**src/rtl/dac_link_pkg.sv**
```systemverilog
// Shared types and constants for the DAC readback path.
// Defining READBACK_CHECKSUM_EN appends an XOR checksum byte to every readback.
package dac_link_pkg;

    localparam int DAC_FRAME_BITS = 24;
    localparam int UART_BYTE_BITS = 8;
`ifdef READBACK_CHECKSUM_EN
    localparam int READBACK_BYTES = 4;
`else
    localparam int READBACK_BYTES = 3;
`endif

    typedef enum logic [2:0] {
        IDLE    = 3'd0,
        FRAME   = 3'd1,
        GAP     = 3'd2,
        SEND    = 3'd3,
        WAIT_HI = 3'd4,
        WAIT_LO = 3'd5
    } readback_state_t;

    typedef logic [DAC_FRAME_BITS-1:0] dac_word_t;

    // Byte idx of the host stream: MSB byte first, then the optional checksum.
    function automatic logic [UART_BYTE_BITS-1:0] readback_byte(input dac_word_t word,
                                                                input logic [1:0] idx);
        logic [UART_BYTE_BITS-1:0] b;
        case (idx)
            2'd0:    b = word[23:16];
            2'd1:    b = word[15:8];
            2'd2:    b = word[7:0];
`ifdef READBACK_CHECKSUM_EN
            default: b = word[23:16] ^ word[15:8] ^ word[7:0];
`else
            default: b = 8'h00;
`endif
        endcase
        return b;
    endfunction

endpackage

```
**src/rtl/spi_frame_shifter.sv**
```systemverilog
// One 24-bit SPI frame: SCLK divider, NOP word out on rising SCLK, DAC SDO
// sampled on falling SCLK. done_o marks the last frame cycle.
module spi_frame_shifter
    import dac_link_pkg::*;
#(
    parameter int        SCLK_DIV = 2,
    parameter dac_word_t NOP_WORD = 24'h000000
) (
    input  logic      clock,
    input  logic      reset_n,
    input  logic      start_i,
    input  logic      sdi_i,
    output logic      sclk_o,
    output logic      sync_n_o,
    output logic      sdo_o,
    output logic      done_o,
    output dac_word_t word_o
);

    localparam int               DIV_W     = (SCLK_DIV > 1) ? $clog2(SCLK_DIV) : 1;
    localparam logic [DIV_W-1:0] DIV_LAST  = DIV_W'(SCLK_DIV - 1);
    localparam logic [5:0]       HALF_LAST = 6'(2 * DAC_FRAME_BITS - 1);

    logic             active_q, active_d;
    logic [DIV_W-1:0] div_q, div_d;
    logic [5:0]       half_q, half_d;
    logic             sclk_q, sclk_d;
    logic             sync_n_q, sync_n_d;
    logic             sdo_q, sdo_d;
    dac_word_t        nop_q, nop_d;
    dac_word_t        shift_q, shift_d;

    assign done_o   = active_q && (half_q == HALF_LAST) && (div_q == DIV_LAST);
    assign sclk_o   = sclk_q;
    assign sync_n_o = sync_n_q;
    assign sdo_o    = sdo_q;
    assign word_o   = shift_q;

    // Half-period sequencer: the 48th half-period end restores SCLK high and releases SYNC.
    always_comb begin
        active_d = active_q;
        div_d    = div_q;
        half_d   = half_q;
        sclk_d   = sclk_q;
        sync_n_d = sync_n_q;
        sdo_d    = sdo_q;
        nop_d    = nop_q;
        shift_d  = shift_q;
        if (start_i && !active_q) begin
            active_d = 1'b1;
            div_d    = '0;
            half_d   = 6'd0;
            sclk_d   = 1'b1;
            sync_n_d = 1'b0;
            sdo_d    = NOP_WORD[23];
            nop_d    = NOP_WORD << 1;
            shift_d  = '0;
        end else if (active_q) begin
            if (div_q == DIV_LAST) begin
                div_d  = '0;
                half_d = half_q + 6'd1;
                sclk_d = ~sclk_q;
                if (half_q == HALF_LAST) begin
                    active_d = 1'b0;
                    half_d   = 6'd0;
                    sclk_d   = 1'b1;
                    sync_n_d = 1'b1;
                    sdo_d    = 1'b0;
                end else if (sclk_q) begin
                    shift_d = {shift_q[22:0], sdi_i};
                end else begin
                    sdo_d = nop_q[23];
                    nop_d = nop_q << 1;
                end
            end else begin
                div_d = div_q + DIV_W'(1);
            end
        end else begin
            sclk_d   = 1'b1;
            sync_n_d = 1'b1;
            sdo_d    = 1'b0;
        end
    end

    // Frame shifter state registers.
    always_ff @(posedge clock or negedge reset_n) begin
        if (!reset_n) begin
            active_q <= 1'b0;
            div_q    <= '0;
            half_q   <= 6'd0;
            sclk_q   <= 1'b1;
            sync_n_q <= 1'b1;
            sdo_q    <= 1'b0;
            nop_q    <= '0;
            shift_q  <= '0;
        end else begin
            active_q <= active_d;
            div_q    <= div_d;
            half_q   <= half_d;
            sclk_q   <= sclk_d;
            sync_n_q <= sync_n_d;
            sdo_q    <= sdo_d;
            nop_q    <= nop_d;
            shift_q  <= shift_d;
        end
    end

endmodule

```
**src/rtl/dac_readback_receiver.sv**
```systemverilog
// Runs one DAC readback frame and streams the captured word to the UART.
// Build with READBACK_CHECKSUM_EN to append the XOR checksum byte.
module dac_readback_receiver
    import dac_link_pkg::*;
#(
    parameter int        SCLK_DIV = 2,
    parameter dac_word_t NOP_WORD = 24'h000000
) (
    input  logic        clock,
    input  logic        reset_n,
    input  logic        start_receive,
    output logic        rx_busy,
    output logic [23:0] readback_data,
    output logic        readback_valid,
    input  logic        dac_sdi,
    output logic        dac_sdo,
    output logic        dac_sclk,
    output logic        dac_sync_n,
    output logic [7:0]  uart_tx_data,
    output logic        uart_start_transmit,
    input  logic        uart_tx_busy
);

    localparam int               DIV_W     = (SCLK_DIV > 1) ? $clog2(SCLK_DIV) : 1;
    localparam logic [DIV_W-1:0] DIV_LAST  = DIV_W'(SCLK_DIV - 1);
    localparam logic [1:0]       BYTE_LAST = 2'(READBACK_BYTES - 1);

    readback_state_t  state_q, state_d;
    logic [DIV_W-1:0] gap_q, gap_d;
    logic [1:0]       byte_q, byte_d;
    dac_word_t        word_q, word_d;
    logic             valid_q, valid_d;
    logic             rx_busy_q, rx_busy_d;
    logic [7:0]       tx_data_q, tx_data_d;
    logic             tx_start_q, tx_start_d;

    logic             start_accept_s;
    logic             frame_done_s;
    dac_word_t        frame_word_s;

    assign start_accept_s = (state_q == IDLE) && start_receive;

    spi_frame_shifter #(
        .SCLK_DIV (SCLK_DIV),
        .NOP_WORD (NOP_WORD)
    ) u_shifter (
        .clock    (clock),
        .reset_n  (reset_n),
        .start_i  (start_accept_s),
        .sdi_i    (dac_sdi),
        .sclk_o   (dac_sclk),
        .sync_n_o (dac_sync_n),
        .sdo_o    (dac_sdo),
        .done_o   (frame_done_s),
        .word_o   (frame_word_s)
    );

    // Readback sequencer; uart_start_transmit stays up until the UART acknowledges with busy.
    always_comb begin
        state_d    = state_q;
        gap_d      = gap_q;
        byte_d     = byte_q;
        word_d     = word_q;
        valid_d    = 1'b0;
        rx_busy_d  = rx_busy_q;
        tx_data_d  = tx_data_q;
        tx_start_d = tx_start_q;
        case (state_q)
            IDLE: begin
                if (start_receive) begin
                    state_d   = FRAME;
                    rx_busy_d = 1'b1;
                    byte_d    = 2'd0;
                end else begin
                    rx_busy_d = 1'b0;
                end
            end
            FRAME: begin
                if (frame_done_s) begin
                    state_d = GAP;
                    gap_d   = '0;
                    word_d  = frame_word_s;
                    valid_d = 1'b1;
                end else begin
                    state_d = FRAME;
                end
            end
            GAP: begin
                if (gap_q == DIV_LAST) begin
                    state_d = SEND;
                    gap_d   = '0;
                end else begin
                    gap_d = gap_q + DIV_W'(1);
                end
            end
            SEND: begin
                if (!uart_tx_busy) begin
                    tx_data_d  = readback_byte(word_q, byte_q);
                    tx_start_d = 1'b1;
                    state_d    = WAIT_HI;
                end else begin
                    tx_start_d = 1'b0;
                end
            end
            WAIT_HI: begin
                if (uart_tx_busy) begin
                    tx_start_d = 1'b0;
                    state_d    = WAIT_LO;
                end else begin
                    tx_start_d = 1'b1;
                end
            end
            WAIT_LO: begin
                if (!uart_tx_busy) begin
                    if (byte_q == BYTE_LAST) begin
                        state_d   = IDLE;
                        rx_busy_d = 1'b0;
                        byte_d    = 2'd0;
                    end else begin
                        byte_d  = byte_q + 2'd1;
                        state_d = SEND;
                    end
                end else begin
                    state_d = WAIT_LO;
                end
            end
            default: begin
                state_d    = IDLE;
                rx_busy_d  = 1'b0;
                tx_start_d = 1'b0;
            end
        endcase
    end

    // Sequencer and output registers.
    always_ff @(posedge clock or negedge reset_n) begin
        if (!reset_n) begin
            state_q    <= IDLE;
            gap_q      <= '0;
            byte_q     <= 2'd0;
            word_q     <= '0;
            valid_q    <= 1'b0;
            rx_busy_q  <= 1'b0;
            tx_data_q  <= 8'h00;
            tx_start_q <= 1'b0;
        end else begin
            state_q    <= state_d;
            gap_q      <= gap_d;
            byte_q     <= byte_d;
            word_q     <= word_d;
            valid_q    <= valid_d;
            rx_busy_q  <= rx_busy_d;
            tx_data_q  <= tx_data_d;
            tx_start_q <= tx_start_d;
        end
    end

    assign rx_busy             = rx_busy_q;
    assign readback_data       = word_q;
    assign readback_valid      = valid_q;
    assign uart_tx_data        = tx_data_q;
    assign uart_start_transmit = tx_start_q;

endmodule
```
**config.mk**
```make
export PLATFORM = ihp-sg13g2
export DESIGN_NAME = dac_readback_receiver
export DESIGN_NICKNAME = d
export VERILOG_FILES = /design/src/rtl/dac_link_pkg.sv /design/src/rtl/spi_frame_shifter.sv /design/src/rtl/dac_readback_receiver.sv
export SDC_FILE = /design/constraint.sdc
export NUM_CORES = 1
export LEC_CHECK = 0
export BUFFER_PORTS_ARGS = -buffer_cell sg13g2_buf_2
export CORE_MARGIN = 30
export CORE_UTILIZATION = 58
export CTS_CLUSTER_SIZE = 5
export DETAILED_ROUTE_END_ITERATION = 7
export PLACE_DENSITY = 0.91
export RECOVER_POWER = 25
export SYNTH_ARGS = -nofsm -noshare
export SYNTH_HDL_FRONTEND = slang
export SYNTH_HIERARCHICAL = 1
export SYNTH_SLANG_ARGS = --single-unit
export TNS_END_PERCENT = 10
```
**constraint.sdc**
```tcl
create_clock -name clock -period 1.95 [get_ports clock]
set_input_delay 0.39 -clock clock [delete_from_list [all_inputs] [get_ports clock]]
set_output_delay 0.39 -clock clock [all_outputs]
set_load 0.02 [all_outputs]
```
**ihp-sg13g2_excerpts/config.mk**
```make
# From ihp-sg13g2/config.mk (excerpt)
# A value set with ?= is a default, which the design's own settings replace.
export DONT_USE_CELLS += \
sg13g2_lgcp_1 \
sg13g2_sighold \
sg13g2_slgcp_1 \
sg13g2_dfrbp_2
export MIN_ROUTING_LAYER    ?= Metal2
export MAX_ROUTING_LAYER    ?= Metal5
```
**ihp-sg13g2_excerpts/tech.lef**
```lef
# From ihp-sg13g2/lef/sg13g2_tech.lef (excerpt)
LAYER Metal1
  TYPE ROUTING ;
  DIRECTION HORIZONTAL ;
  PITCH 0.42 ;
  WIDTH 0.16 ;
END Metal1
LAYER Metal2
  TYPE ROUTING ;
  DIRECTION VERTICAL ;
  PITCH 0.48 ;
  WIDTH 0.20 ;
END Metal2
LAYER Metal3
  TYPE ROUTING ;
  DIRECTION HORIZONTAL ;
  PITCH 0.42 ;
  WIDTH 0.20 ;
END Metal3
LAYER Metal4
  TYPE ROUTING ;
  DIRECTION VERTICAL ;
  PITCH 0.48 ;
  WIDTH 0.20 ;
END Metal4
LAYER Metal5
  TYPE ROUTING ;
  DIRECTION HORIZONTAL ;
  PITCH 0.42 ;
  WIDTH 0.20 ;
END Metal5
# From ihp-sg13g2/lef/sg13g2_stdcell.lef (excerpt)
SITE CoreSite
  CLASS CORE ;
  SIZE 0.48 BY 3.78 ;
END CoreSite
```
**ihp-sg13g2_excerpts/setRC.tcl**
```tcl
# From ihp-sg13g2/setRC.tcl (excerpt)
# kohm/um and pF/um, for estimates until the routed wires are extracted.
set_layer_rc -layer Metal2 -resistance 2.53519E-03 -capacitance 1.69121E-04
set_layer_rc -layer Metal3 -resistance 1.54329E-03 -capacitance 1.82832E-04
set_layer_rc -layer Metal4 -resistance 6.31424E-04 -capacitance 1.66454E-04
set_layer_rc -layer Metal5 -resistance 6.84051E-04 -capacitance 8.57431E-05
set_wire_rc -signal -resistance 2.07259E-03 -capacitance 1.73072E-04
set_wire_rc -clock -resistance 2.48603E-03 -capacitance 1.44812E-04
```
**ihp-sg13g2_excerpts/cells.lib**
```liberty
/* Excerpt of the cell library that the flow read, with its values unchanged. It holds, for a
   selection of cell families, the type with the most total area after synthesis (run 1). Some cells
   of the worst setup path after layout (run 1) are included. Delay tables are given for some arcs
   of that path. Of an arc's conditions, only those that set its delay on the path are kept. The
   other tables are samples, cut to their first index points. Everything else is left out. */
/* ihp-sg13g2/lib/sg13g2_stdcell_typ_1p20V_25C.lib */
library (sg13g2_stdcell_typ_1p20V_25C) {
  delay_model : table_lookup;
  capacitive_load_unit (1,pf);
  leakage_power_unit : "1pW";
  time_unit : "1ns";
  voltage_unit : "1V";
  nom_temperature : 25;
  nom_voltage : 1.2;
  operating_conditions (sg13g2_stdcell_typ_1p20V_25C) {
    process : 1;
    temperature : 25;
    voltage : 1.2;
  }
  lu_table_template (TIMING_DELAY_7x7ds1) {
    variable_1 : input_net_transition;
    variable_2 : total_output_net_capacitance;
  }
  power_lut_template (passive_POWER_7x1ds1) {
    variable_1 : input_transition_time;
  }
  cell (sg13g2_and2_1) {
    area : 9.072;
    cell_leakage_power : 137.61;
    pin (X) {
      direction : "output";
      function : "(A*B)";
      max_capacitance : 0.3;
    }
    pin (A) {
      direction : "input";
      capacitance : 0.00254256;
    }
    pin (B) {
      direction : "input";
      capacitance : 0.00253612;
    }
  }
  cell (sg13g2_dfrbpq_1) {
    area : 48.9888;
    cell_leakage_power : 510.516;
    pin (Q) {
      direction : "output";
      function : "IQ";
      max_capacitance : 0.3;
    }
    pin (CLK) {
      direction : "input";
      capacitance : 0.00276968;
      internal_power () {
        rise_power (passive_POWER_7x1ds1) {
          index_1 ("0.0186, 0.0966, 0.174");
          values ( \
            "0.0110468, 0.0106605, 0.0106869" \
          );
        }
      }
    }
    pin (D) {
      direction : "input";
      capacitance : 0.00141962;
    }
    pin (RESET_B) {
      direction : "input";
      capacitance : 0.00508666;
    }
    ff (IQ,IQN) {
      clear : "RESET_B'";
      clocked_on : "CLK";
      next_state : "D";
    }
  }
  cell (sg13g2_mux2_1) {
    area : 18.144;
    cell_leakage_power : 246.339;
    pin (X) {
      direction : "output";
      function : "(!S*A0)+(S*A1)";
      max_capacitance : 0.3;
    }
    pin (A0) {
      direction : "input";
      capacitance : 0.00278055;
    }
    pin (A1) {
      direction : "input";
      capacitance : 0.00288461;
    }
    pin (S) {
      direction : "input";
      capacitance : 0.00505031;
    }
  }
  cell (sg13g2_mux2_2) {
    area : 19.9584;
    pin (X) {
      direction : "output";
      function : "(!S*A0)+(S*A1)";
      max_capacitance : 0.6;
      timing () {
        related_pin : "S";
        timing_sense : negative_unate;
        timing_type : combinational;
        when : "(A0 * !A1)";
        cell_fall (TIMING_DELAY_7x7ds1) {
          index_1 ("0.0186, 0.0966, 0.174, 0.3294, 0.6408, 1.263, 2.5074");
          index_2 ("0.001, 0.0468, 0.078, 0.1296, 0.216, 0.36, 0.6");
          values ( \
            "0.15996, 0.238554, 0.27659, 0.335951, 0.43254, 0.592519, 0.858846", \
            "0.193317, 0.272163, 0.310003, 0.369416, 0.466192, 0.626262, 0.892759", \
            "0.214624, 0.293276, 0.331283, 0.390525, 0.48729, 0.647503, 0.913652", \
            "0.245266, 0.323874, 0.36169, 0.42102, 0.517797, 0.677954, 0.944068", \
            "0.28999, 0.36845, 0.406695, 0.465923, 0.56268, 0.722743, 0.98889", \
            "0.352524, 0.431608, 0.469421, 0.528779, 0.62552, 0.785975, 1.05203", \
            "0.437078, 0.517357, 0.555379, 0.61486, 0.71183, 0.872073, 1.13843" \
          );
        }
      }
    }
    pin (A0) {
      direction : "input";
      capacitance : 0.00277208;
    }
    pin (A1) {
      direction : "input";
      capacitance : 0.00287527;
    }
    pin (S) {
      direction : "input";
      capacitance : 0.00504218;
    }
  }
  cell (sg13g2_nand4_1) {
    area : 10.8864;
    pin (Y) {
      direction : "output";
      function : "!(A*B*C*D)";
      max_capacitance : 0.3;
      timing () {
        related_pin : "D";
        timing_sense : negative_unate;
        timing_type : combinational;
        cell_fall (TIMING_DELAY_7x7ds1) {
          index_1 ("0.0186, 0.0966, 0.174, 0.3294, 0.6408, 1.263, 2.5074");
          index_2 ("0.001, 0.0234, 0.039, 0.0648, 0.108, 0.18, 0.3");
          values ( \
            "0.0829563, 0.26089, 0.383439, 0.585524, 0.924268, 1.4886, 2.429", \
            "0.108794, 0.289985, 0.412895, 0.615797, 0.954387, 1.51909, 2.45905", \
            "0.1265, 0.313436, 0.436884, 0.639755, 0.978807, 1.54337, 2.48389", \
            "0.15249, 0.354015, 0.480567, 0.684932, 1.02435, 1.58912, 2.53059", \
            "0.187634, 0.422377, 0.557601, 0.77073, 1.11463, 1.68012, 2.62139", \
            "0.228723, 0.531543, 0.685669, 0.918641, 1.28188, 1.86062, 2.80524", \
            "0.284925, 0.693449, 0.885356, 1.15815, 1.56272, 2.18255, 3.1595" \
          );
        }
      }
    }
    pin (A) {
      direction : "input";
      capacitance : 0.00287103;
    }
    pin (B) {
      direction : "input";
      capacitance : 0.00301034;
    }
    pin (C) {
      direction : "input";
      capacitance : 0.00302907;
    }
    pin (D) {
      direction : "input";
      capacitance : 0.00299934;
    }
  }
  cell (sg13g2_nor2b_1) {
    area : 9.072;
    pin (Y) {
      direction : "output";
      function : "!(A+!B_N)";
      max_capacitance : 0.3;
      timing () {
        related_pin : "B_N";
        timing_sense : positive_unate;
        timing_type : combinational;
        cell_rise (TIMING_DELAY_7x7ds1) {
          index_1 ("0.0186, 0.0966, 0.174, 0.3294, 0.6408, 1.263, 2.5074");
          index_2 ("0.001, 0.0234, 0.039, 0.0648, 0.108, 0.18, 0.3");
          values ( \
            "0.0718906, 0.203199, 0.292994, 0.441362, 0.689935, 1.10338, 1.79305", \
            "0.105429, 0.236985, 0.327056, 0.475574, 0.724119, 1.13847, 1.82787", \
            "0.126989, 0.258726, 0.348764, 0.49739, 0.746092, 1.15988, 1.85035", \
            "0.15766, 0.290193, 0.380441, 0.529099, 0.777586, 1.19165, 1.88131", \
            "0.199678, 0.335331, 0.425212, 0.574097, 0.822785, 1.23694, 1.92687", \
            "0.257633, 0.399417, 0.489182, 0.638048, 0.887326, 1.3009, 1.99071", \
            "0.33249, 0.488753, 0.578974, 0.728364, 0.977157, 1.39116, 2.08124" \
          );
        }
      }
    }
    pin (A) {
      direction : "input";
      capacitance : 0.00292348;
    }
    pin (B_N) {
      direction : "input";
      capacitance : 0.00226593;
    }
  }
}
```
[The excerpt's cells in the synthesized netlist (run 1)]
Cells by type
  dfrbpq_1: count 75, area of all instances 3674.2 um2
  mux2_1: count 48, area of all instances 870.9 um2
  and2_1: count 30, area of all instances 272.2 um2
  mux2_2: count 9, area of all instances 179.6 um2
  nor2b_1: count 7, area of all instances 63.5 um2
  nand4_1: count 4, area of all instances 43.5 um2
  types not in the excerpt (22): count 121, area of all instances 1338.5 um2
  total: count 294, area of all instances 6442.4 um2

[Cell delays on the worst setup path of the routed design (run 1)]
Loads are pin plus wire capacitance. Wire resistance can move a delay away from a plain table lookup.
Launch
  path kind: register to register
  clock arrival at the launching flip-flop: 0.3242 ns
Arc by arc
  dfrbpq_1: arc CLK -> Q, edge in and out rise -> rise, wire delay to the input 0.0000 ns, input transition 0.0312 ns, fanout 4, output load 0.0173 pF, cell delay 0.2099 ns, output arrival 0.5342 ns
  and3_1: arc A -> X, edge in and out rise -> rise, wire delay to the input 0.0001 ns, input transition 0.0782 ns, fanout 3, output load 0.0121 pF, cell delay 0.1517 ns, output arrival 0.6859 ns
  nand4_1: arc D -> Y, edge in and out rise -> fall, wire delay to the input 0.0001 ns, input transition 0.0656 ns, fanout 4, output load 0.0162 pF, cell delay 0.2208 ns, output arrival 0.9068 ns
  nor2_1: arc A -> Y, edge in and out fall -> rise, wire delay to the input 0.0002 ns, input transition 0.2074 ns, fanout 3, output load 0.0107 pF, cell delay 0.1511 ns, output arrival 1.0581 ns
  nor2b_1: arc B_N -> Y, edge in and out rise -> rise, wire delay to the input 0.0001 ns, input transition 0.1213 ns, fanout 3, output load 0.0127 pF, cell delay 0.1812 ns, output arrival 1.2395 ns
  and2_1: arc B -> X, edge in and out rise -> rise, wire delay to the input 0.0001 ns, input transition 0.1313 ns, fanout 5, output load 0.0301 pF, cell delay 0.1998 ns, output arrival 1.4393 ns
  buf_1: arc A -> X, edge in and out rise -> rise, wire delay to the input 0.0006 ns, input transition 0.1301 ns, fanout 8, output load 0.0479 pF, cell delay 0.2266 ns, output arrival 1.6665 ns
  mux2_2: arc S -> X, edge in and out rise -> fall, wire delay to the input 0.0006 ns, input transition 0.1997 ns, fanout 1, output load 0.0048 pF, cell delay 0.2261 ns, output arrival 1.8932 ns
At the end point
  data arrival time: 1.8933 ns
  data required time: 2.1598 ns
  path slack: 0.2666 ns

==> results.py, run 1 <==
metrics = {
    "synthesis": {
        "yosys_register_bits": 75,
        "syn_area_mm2": 0.006443,
        "synth_seq_area_share_pct": 57.03,
        "synth_cell_type_count": 28,
        "syn_nets": 299,
        "synthCells": 294,
        "avgSynthCellArea_um2": 21.91,
        "ys_warn_count": 4,
    },
    "critical_path": {
        "endpoint": "readback_data[0]",
        "path_max_fanout": 8,
        "startpoint_type": "flop",
        "worstPathRequired_ns": 2.16,
        "r2r_start": "u_shifter/half_q[0]",
        "reg2reg_depth": 7,
        "crit_arrival_ns": 1.89,
        "critPathLaunch": "u_shifter/half_q[0]",
        "end_kind": "flop",
        "r2r_setup_slack_ns": 0.27,
        "path_class": "reg -> reg",
        "reg2reg_to": "readback_data[0]",
    },
    "drt": {
        "wl_um": 10850,
        "dr.pass1.iters": 4,
        "metal4_length_um": 440,
        "routedLengthmetal2_um": 6008,
        "drc": 0,
        "metal3_length_um": 4397,
        "antenna_left": 0,
        "drt_iter0_drc": 174,
        "vias": 2417,
        "wl_per_cell_um": 28.92,
        "routed_via_density": 6.445,
    },
    "sta": {
        "report.final.slew_viol_count": 0,
        "relSlewSlack_pct": 87.92,
        "hold_viol": 0,
        "setup_viol": 0,
        "fmax_mhz": 594.0,
        "fin_crit_sh_pct": 86.33,
        "rsz0062_at_grt": "false",
        "period_needed_ns": 1.683,
        "worst_slew_pin_slew_ns": 0.3028,
        "drv_fanout": 1,
        "finalSetupTns_ns": 0,
        "final.setup_skew_ns": 0.004382,
    },
    "cts": {
        "cts_tree": "built",
        "path_clk_slew_ns": 0.03,
        "clk_latency_ns": 0.33,
        "h-tree-depth": 4,
        "ctsResizeCount": 0,
        "cts-hold-fix-buffers": 0,
        "cts_made_buffers": 17,
        "ctsLongestPathBuffers": 2,
        "cts.sinks": 75,
        "cts_setup_buffers": 0,
        "clockRootBuffer": "buf_4",
    },
    "run": {
        "max_cap_viol_count": 0,
    },
    "floorplan": {
        "pin_count": 43,
        "core_region_area_mm2": 0.01073,
        "nWellTaps": 0,
        "die_area_mm2": 0.02736,
        "die_h_um": 165.4,
        "rows": 27,
        "die_w_um": 165.4,
        "start_util_pct": 60.05,
    },
    "global_routing": {
        "grt_pass1_vias": 2490,
        "antenna_found_initial": 0,
        "grt_max_degree": 17,
        "overflow": 0,
        "grt_usage_pct": 5.599,
        "grt_first_pass_wirelength_um": 16800,
    },
    "hold_path": {
        "hp-class": "in -> reg",
    },
    "layout": {
        "syn_to_final_growth_pct": 9.969,
        "layout_common_cells": "dfrbpq_1 (75), mux2_1 (48), buf_2 (40)",
        "drive_gt1_share_pct": 18.40,
        "final_common_cell": "dfrbpq_1",
        "fillerInstances": 461,
        "antenna_cells": 0,
        "num-nets-final": 377,
    },
    "run_status": {
        "outcome": "finished with violations",
        "violations": "max-fanout violations",
    },
    "pwr": {
        "power_w": 0.004875,
        "p_seq_share_pct": 57.0,
        "internal_power_w": 0.003787,
        "net-switching-power_w": 0.001088,
        "p_leak_nw": 281.4,
        "power_frac_clock_pct": 20.8,
        "pwr_density_cell_mw_per_mm2": 688.1,
        "p_comb_share_pct": 22.2,
        "irDropWorstVdd_mv": 6.226,
        "netSwitchingFraction_pct": 22.31,
    },
    "placed_design": {
        "io_buffers": 41,
        "hpwl_um": 8344,
        "gp_congestion": 0.5009,
    },
}
## metrics by stage
stage               area [um^2]  cells  hold slack (ns)  setup slack, ns  util (%)
floorplan                  6443    294           0.2614           0.6049         -
global placement           6668    353           0.2744           0.3625     62.15
detailed placement         6668    353           0.2754           0.3023     62.15
CTS                        7087    375           0.2459           0.2837     66.06
global route               7085    375           0.2262           0.1693     66.04
finish                     7085    375           0.2537           0.2666     66.04
## cell families after synthesis
| group | after synthesis | synth area share [%] |
|---|---|---|
| other | 1 | 0.1127 |
| AND/OR/NAND/NOR | 92 | 12.70 |
| buffers and inverters | 26 | 7.041 |
| multiplexers | 57 | 16.31 |
| XOR/XNOR | 4 | 0.9012 |
| flip-flops | 75 | 57.03 |
| AO/OA/AOI/OAI | 39 | 5.906 |
## worst max-delay path, stage by stage (launching register included)
cell      delay, ns
dfrbpq_1       0.21
and3_1         0.15
nand4_1        0.22
nor2_1         0.15
nor2b_1        0.18
and2_1         0.20
buf_1          0.23
mux2_2         0.23
## sequential cells by signal, indices dropped and copies added (netlist names)
signal	cells
state_q	3
readback_valid	1
u_shifter/div_q	1
uart_tx_data	8
u_shifter/half_q	6
readback_data	24
u_shifter/sync_n_o	1
gap_q	1
rx_busy	1
byte_q	2
u_shifter/active_q	1
u_shifter/word_o	24
u_shifter/sclk_o	1
uart_start_transmit	1
## cells in the mapped netlist
master,count,area [um^2]
a21oi_1,8,72.58
a22oi_1,15,162.7
and2_1,30,272.2
and3_1,1,12.70
and4_1,1,14.52
buf_1,8,58.06
buf_16,6,272.2
buf_2,1,9.072
buf_4,2,29.03
buf_8,2,47.17
dfrbpq_1,75,3674
inv_1,7,38.10
mux2_1,48,870.9
mux2_2,9,179.6
nand2_1,15,108.9
nand2b_1,6,54.43
nand3_1,7,63.50
nand3b_1,1,12.70
nand4_1,4,43.55
nor2_1,13,94.35
nor2b_1,7,63.50
nor2b_2,3,38.10
nor3_1,1,9.072
o21ai_1,16,145.2
or2_1,2,18.14
or3_1,1,12.70
tielo,1,7.258
xor2_1,4,58.06
## power by group through the flow
stage / clock (W) / sequential [W] / combinational [W]
2_1_floorplan: 0 / 0.00275 / 0.00105
3_3_place_gp: 0 / 0.00278 / 0.00103
3_5_place_dp: 0 / 0.00280 / 0.00107
4_1_cts: 0.00102 / 0.00278 / 0.00108
5_1_grt: 0.00109 / 0.00281 / 0.00117
6_report: 0.00101 / 0.00278 / 0.00108
## per-layer routing
metal | GRT usage (%) | part of all wire [%] | vias up
Metal1 | - | - | 1230
Metal2 | 14.74 | 55 | 1107
Metal3 | 8.147 | 41 | 80
Metal4 | 0.3029 | 4.1 | 0
Metal5 | 0 | 0 | -
## final cells by class
class | instances | area [um^2] | area share [%]
inverters | 7 | 38.10 | 0.5378
flip-flops and latches | 75 | 3674 | 51.86
tie cells | 1 | 7.258 | 0.1024
clock inverters | 5 | 27.22 | 0.3841
repair buffers | 78 | 638.7 | 9.014
multi-input cells | 192 | 2308 | 32.57
clock buffers | 17 | 391.9 | 5.531
## worst min-delay path by stage
| stage | start | to | slack (ns) | cells after the start |
|---|---|---|---|---|
| 2_1_floorplan | gap_q | gap_q | 0.26 | 2 |
| 3_3_place_gp | uart_tx_data[6] | uart_tx_data[6] | 0.27 | 2 |
| 3_5_place_dp | uart_tx_data[7] | uart_tx_data[7] | 0.28 | 2 |
| 4_1_cts | dac_sdi | u_shifter/word_o[0] | 0.25 | 2 |
| 5_1_grt | dac_sdi | u_shifter/word_o[0] | 0.23 | 2 |
| 6_report | dac_sdi | u_shifter/word_o[0] | 0.25 | 2 |
Note: power is estimated with default switching activity, not from simulation.
==> run 2, diff against run 1 <==
Settings changed: GPL_TIMING_DRIVEN set to 0.
==> run 2 against run 1 <==
Fmax is 7.4% lower. Clock power hardly changed. The run still ends with max-fanout violations unresolved. Register-to-register slack worse by 0.13 ns. Global-route usage is 0.58 points higher.
==> results.py, run 2 (synthesis results as in run 1) <==
metrics = {
    "run_status": {
        "outcome": "finished with violations",
        "violations": "max-fanout violations",
    },
    "sta": {
        "worst_slew_pin_slew_ns": 0.2917,
        "report.final.slew_viol_count": 0,
        "fmax_mhz": 549.9,
        "setup_viol": 0,
        "hold_viol": 0,
        "final.setup_skew_ns": 0.006831,
        "relSlewSlack_pct": 88.37,
        "rsz0062_at_grt": "false",
        "fin_crit_sh_pct": 93.25,
        "period_needed_ns": 1.818,
        "drv_fanout": 1,
        "finalSetupTns_ns": 0,
    },
    "placed_design": {
        "io_buffers": 41,
        "gp_congestion": 0.4992,
        "hpwl_um": 8958,
    },
    "critical_path": {
        "path_max_fanout": 8,
        "cp.buffers_inverters": 3,
        "cpMaxStageDelayCell": "nand4_1",
        "cpLargestDelayFamily": "simple AND/OR/NAND/NOR gates",
        "end_kind": "flop",
        "max_stage_delay_ns": 0.24,
        "crit_arrival_ns": 2.03,
        "worstPathRequired_ns": 2.16,
        "startpoint_type": "flop",
        "path_class": "reg -> reg",
        "cp_cell_sequence": "and3_1 > nand4_1 > nor2_1 > nor2b_1 > and2_1 > buf_8 > buf_16 > buf_2 > mux2_1",
    },
    "drt": {
        "vias": 2553,
        "drc": 0,
        "routed_via_density": 6.666,
        "drt_iter0_drc": 231,
        "dr.pass1.iters": 4,
        "antenna_left": 0,
        "wl_um": 11990,
        "wl_per_cell_um": 31.30,
    },
    "cts": {
        "cts_tree": "built",
        "cts-hold-fix-buffers": 0,
        "cts.sinks": 75,
        "clk_latency_ns": 0.33,
        "ctsLongestPathBuffers": 2,
        "cts_made_buffers": 17,
        "path_clk_slew_ns": 0.03,
        "h-tree-depth": 4,
        "clockRootBuffer": "buf_4",
    },
    "pwr": {
        "p_leak_nw": 270.6,
        "irDropWorstVdd_mv": 4.577,
        "pwr_density_cell_mw_per_mm2": 695.4,
    },
    "run": {
        "max_cap_viol_count": 0,
    },
    "floorplan": {
        "rows": 27,
        "die_area_mm2": 0.02736,
        "start_util_pct": 60.05,
        "die_h_um": 165.4,
        "pin_count": 43,
        "core_region_area_mm2": 0.01073,
        "die_w_um": 165.4,
        "nWellTaps": 0,
    },
    "global_routing": {
        "grt_usage_pct": 6.178,
        "grt_max_degree": 17,
        "antenna_found_initial": 0,
        "grt_pass1_vias": 2584,
        "overflow": 0,
        "grt_first_pass_wirelength_um": 18270,
    },
    "hold_path": {
        "hp-class": "in -> reg",
    },
    "layout": {
        "drive_gt1_share_pct": 21.67,
        "final_util_pct": 69.22,
        "syn_to_final_growth_pct": 15.26,
        "layout_common_cells": "dfrbpq_1 (75), mux2_1 (48), buf_2 (44)",
        "antenna_cells": 0,
        "num-nets-final": 385,
        "final_common_cell": "dfrbpq_1",
    },
}
run 2: report_power, final:
group | internal, W | switching (W)
Sequential | 0.00259 | 0.000178
Clock | 0.000625 | 0.000396
Combinational | 0.000772 | 0.000599
Total | 0.00399 | 0.00117
run 2: final cells by class:
cell class	instances	area, um^2
sequential	75	3674
fill	444	3302
multi-input combinational	192	2308
timing repair buffer	67	564.3
buffer	19	415.5
clock buffer	17	391.9
inverter	7	38.10
clock inverter	5	27.22
tie	1	7.258
run 2: final timing paths:
| kind | startpoint | to | slack (ns) | cells after the start |
|---|---|---|---|---|
| max | u_shifter/half_q[0] | readback_data[12] | 0.13 | 9 |
| min | dac_sdi | u_shifter/word_o[0] | 0.27 | 2 |
| max in group asynchronous | reset_n | readback_data[22] | 1.00 | 4 |
| min reg2reg | uart_tx_data[5] | uart_tx_data[5] | 0.28 | 2 |
| min in group asynchronous | reset_n | u_shifter/sync_n_o | 0.55 | 3 |
| max reg2reg | u_shifter/half_q[0] | readback_data[12] | 0.13 | 9 |
run 2: per-layer routing:
metal | global-route usage [%] | routed length, um | vias to the layer above
Metal4 | 0 | 653 | 4
Metal3 | 8.720 | 4735 | 89
Metal2 | 16.94 | 6541 | 1205
Metal1 | - | - | 1255
Metal5 | 0 | 59 | -
run 2: repair_timing:
action                                  4_1_cts  5_1_grt
gates resized for setup                       0        2
setup buffers                                 0        0
endpoints found under the setup margin        0       16
endpoints found under the hold margin         0        0
run 2: per-stage QoR:
step	instances	hold slack (ns)	area (um^2)	total power, W	worst slack (ns)
after CTS	383	0.2496	7423	0.005183	0.06017
after global placement	335	0.2736	6815	0.004005	0.3983
after floorplan	294	0.2614	6443	0.003805	0.6049
after detailed placement	361	0.2750	7004	0.004129	0.07126
after global routing	383	0.2349	7426	0.005370	0.03583
final	383	0.2681	7426	0.005164	0.1316
==> run 3, diff against run 2 <==
Settings changed: PLACE_DENSITY 0.91 to 0.92, RECOVER_POWER 25 to 50.
==> run 3 against run 2 <==
The flow still finishes with violations (max-fanout violations). Core utilization is 0.27 points lower. Register-to-register slack hardly changed. Critical path depth is 1 higher. Combinational power hardly changed. Die area stayed put. Cell count is 0.26% higher. Wire length is 3.1% lower. Final area is 0.39% lower. Non-clock buffer count is 1 higher. Fmax is 0.81% higher. Global-route usage is 0.092 points lower.
==> results.py, run 3 (synthesis results as in run 1) <==
metrics = {
    "run_status": {
        "outcome": "finished with violations",
        "violations": "max-fanout violations",
    },
    "floorplan": {
        "die_area_mm2": 0.02736,
        "die_h_um": 165.4,
        "start_util_pct": 60.05,
        "nWellTaps": 0,
        "die_w_um": 165.4,
        "rows": 27,
        "pin_count": 43,
        "core_region_area_mm2": 0.01073,
    },
    "drt": {
        "routedLengthmetal2_um": 6239,
        "wl_um": 11620,
        "antenna_left": 0,
        "dr.pass1.iters": 4,
        "metal4_length_um": 835,
        "drc": 0,
        "routed_via_density": 6.625,
        "vias": 2544,
        "wl_per_cell_um": 30.27,
        "routed.top_layer": "Metal5",
        "drt_iter0_drc": 271,
        "metal3_length_um": 4506,
    },
    "pwr": {
        "power_frac_clock_pct": 20.0,
        "p_seq_share_pct": 53.7,
        "pwr_density_cell_mw_per_mm2": 695.5,
        "net-switching-power_w": 0.001163,
        "netSwitchingFraction_pct": 22.59,
        "p_leak_nw": 275.1,
        "internal_power_w": 0.003982,
        "p_comb_share_pct": 26.2,
        "irDropWorstVdd_mv": 4.449,
    },
    "global_routing": {
        "grt_usage_pct": 6.086,
        "antenna_found_initial": 0,
        "grt_first_pass_wirelength_um": 17740,
        "grt_pass1_vias": 2501,
        "grt_max_degree": 17,
        "overflow": 0,
    },
    "cts": {
        "cts_made_buffers": 17,
        "cts_tree": "built",
        "h-tree-depth": 4,
        "ctsResizeCount": 0,
        "cts-hold-fix-buffers": 0,
        "cts_setup_buffers": 0,
        "path_clk_slew_ns": 0.03,
        "cts.sinks": 75,
        "clockRootBuffer": "buf_4",
        "clk_latency_ns": 0.33,
        "ctsLongestPathBuffers": 2,
    },
    "sta": {
        "hold_ws_ns": 0.2471,
        "rsz0062_at_grt": "false",
        "relSlewSlack_pct": 87.83,
        "fmax_mhz": 554.4,
        "drv_fanout": 1,
        "report.final.slew_viol_count": 0,
        "fin_crit_sh_pct": 92.51,
        "final.setup_skew_ns": 0.004511,
        "setup_viol": 0,
        "finalSetupTns_ns": 0,
        "hold_viol": 0,
        "worst_slew_pin_slew_ns": 0.3053,
        "period_needed_ns": 1.804,
    },
    "layout": {
        "ff_latch_area_mm2": 0.003674,
        "multi_input_area_mm2": 0.002301,
        "final_common_cell": "dfrbpq_1",
        "syn_to_final_growth_pct": 14.81,
        "layout_common_cells": "dfrbpq_1 (75), buf_1 (49), mux2_1 (48)",
        "antenna_cells": 0,
        "drive_gt1_share_pct": 16.93,
        "fillerInstances": 432,
        "num-nets-final": 386,
    },
    "run": {
        "max_cap_viol_count": 0,
    },
    "placed_design": {
        "gp_congestion": 0.5024,
        "hpwl_um": 8986,
        "io_buffers": 41,
    },
    "critical_path": {
        "crit_arrival_ns": 2.02,
        "reg2reg_depth": 10,
        "r2r_start": "u_shifter/active_q",
        "end_kind": "flop",
        "path_max_fanout": 8,
        "startpoint_type": "flop",
        "worstPathRequired_ns": 2.16,
        "critPathLaunch": "u_shifter/active_q",
        "path_class": "reg -> reg",
    },
    "hold_path": {
        "holdPathStages": 2,
        "hp-start": "dac_sdi",
        "hp-class": "in -> reg",
    },
}
[run 3: changes by cell type in the layout (fill, tap and decap cells not counted)]
| cell | before | now |
|---|---|---|
| buf_2 | 44 | 28 |
| nor2b_1 | 7 | 9 |
| nor2b_2 | 3 | 1 |
| buf_1 | 32 | 49 |
[run 3: metrics by stage]
stage               util, %  cells  total power (W)  worst slack (ns)  area, um^2
floorplan                 -    294         0.003805            0.6049        6443
global placement      63.52    335         0.004004            0.4006        6815
detailed placement    65.28    361         0.004126            0.1144        7004
CTS                   69.19    383         0.005160           0.09460        7423
global route          68.95    384         0.005350           0.01670        7397
finish                68.95    384         0.005145            0.1461        7397
[run 3: worst max-delay path, stage by stage, from the launching register on]
cell	delay (ns)
dfrbpq_1	0.20
buf_1	0.11
buf_1	0.17
nand2_1	0.11
nor2_1	0.15
nor2b_1	0.20
and2_1	0.15
buf_8	0.10
buf_16	0.08
buf_1	0.21
mux2_1	0.22
[run 3: worst paths after layout]
path | endpoint | slack, ns
worst max-delay path | readback_data[15] | 0.15
worst min register to register | uart_tx_data[5] | 0.28
worst max register to register | readback_data[15] | 0.15
worst min-delay path | u_shifter/word_o[0] | 0.25
min in group asynchronous | u_shifter/sclk_o | 0.59
max in group asynchronous | readback_data[11] | 1.01
[run 3: cell type report]
cell class,count,share of cell area (%)
flip-flops and latches,75,49.67
clock buffers,17,5.298
multi-input cells,192,31.10
tie cells,1,0.09811
inverters,7,0.5151
clock inverters,5,0.3679
plain buffers,19,5.617
repair buffers,68,7.334
[run 3: layer usage]
metal / vias up / global-route usage (%)
Metal5: - / 0
Metal4: 6 / 0.3870
Metal3: 109 / 8.251
Metal2: 1173 / 16.74
Metal1: 1256 / -
[run 3: power groups by stage]
stage	sequential, W	clock, W	combinational [W]
after global routing	0.00279	0.00111	0.00144
after detailed placement	0.00278	0	0.00134
final	0.00276	0.00103	0.00135
after global placement	0.00277	0	0.00124
after CTS	0.00276	0.00104	0.00135
after floorplan	0.00275	0	0.00105
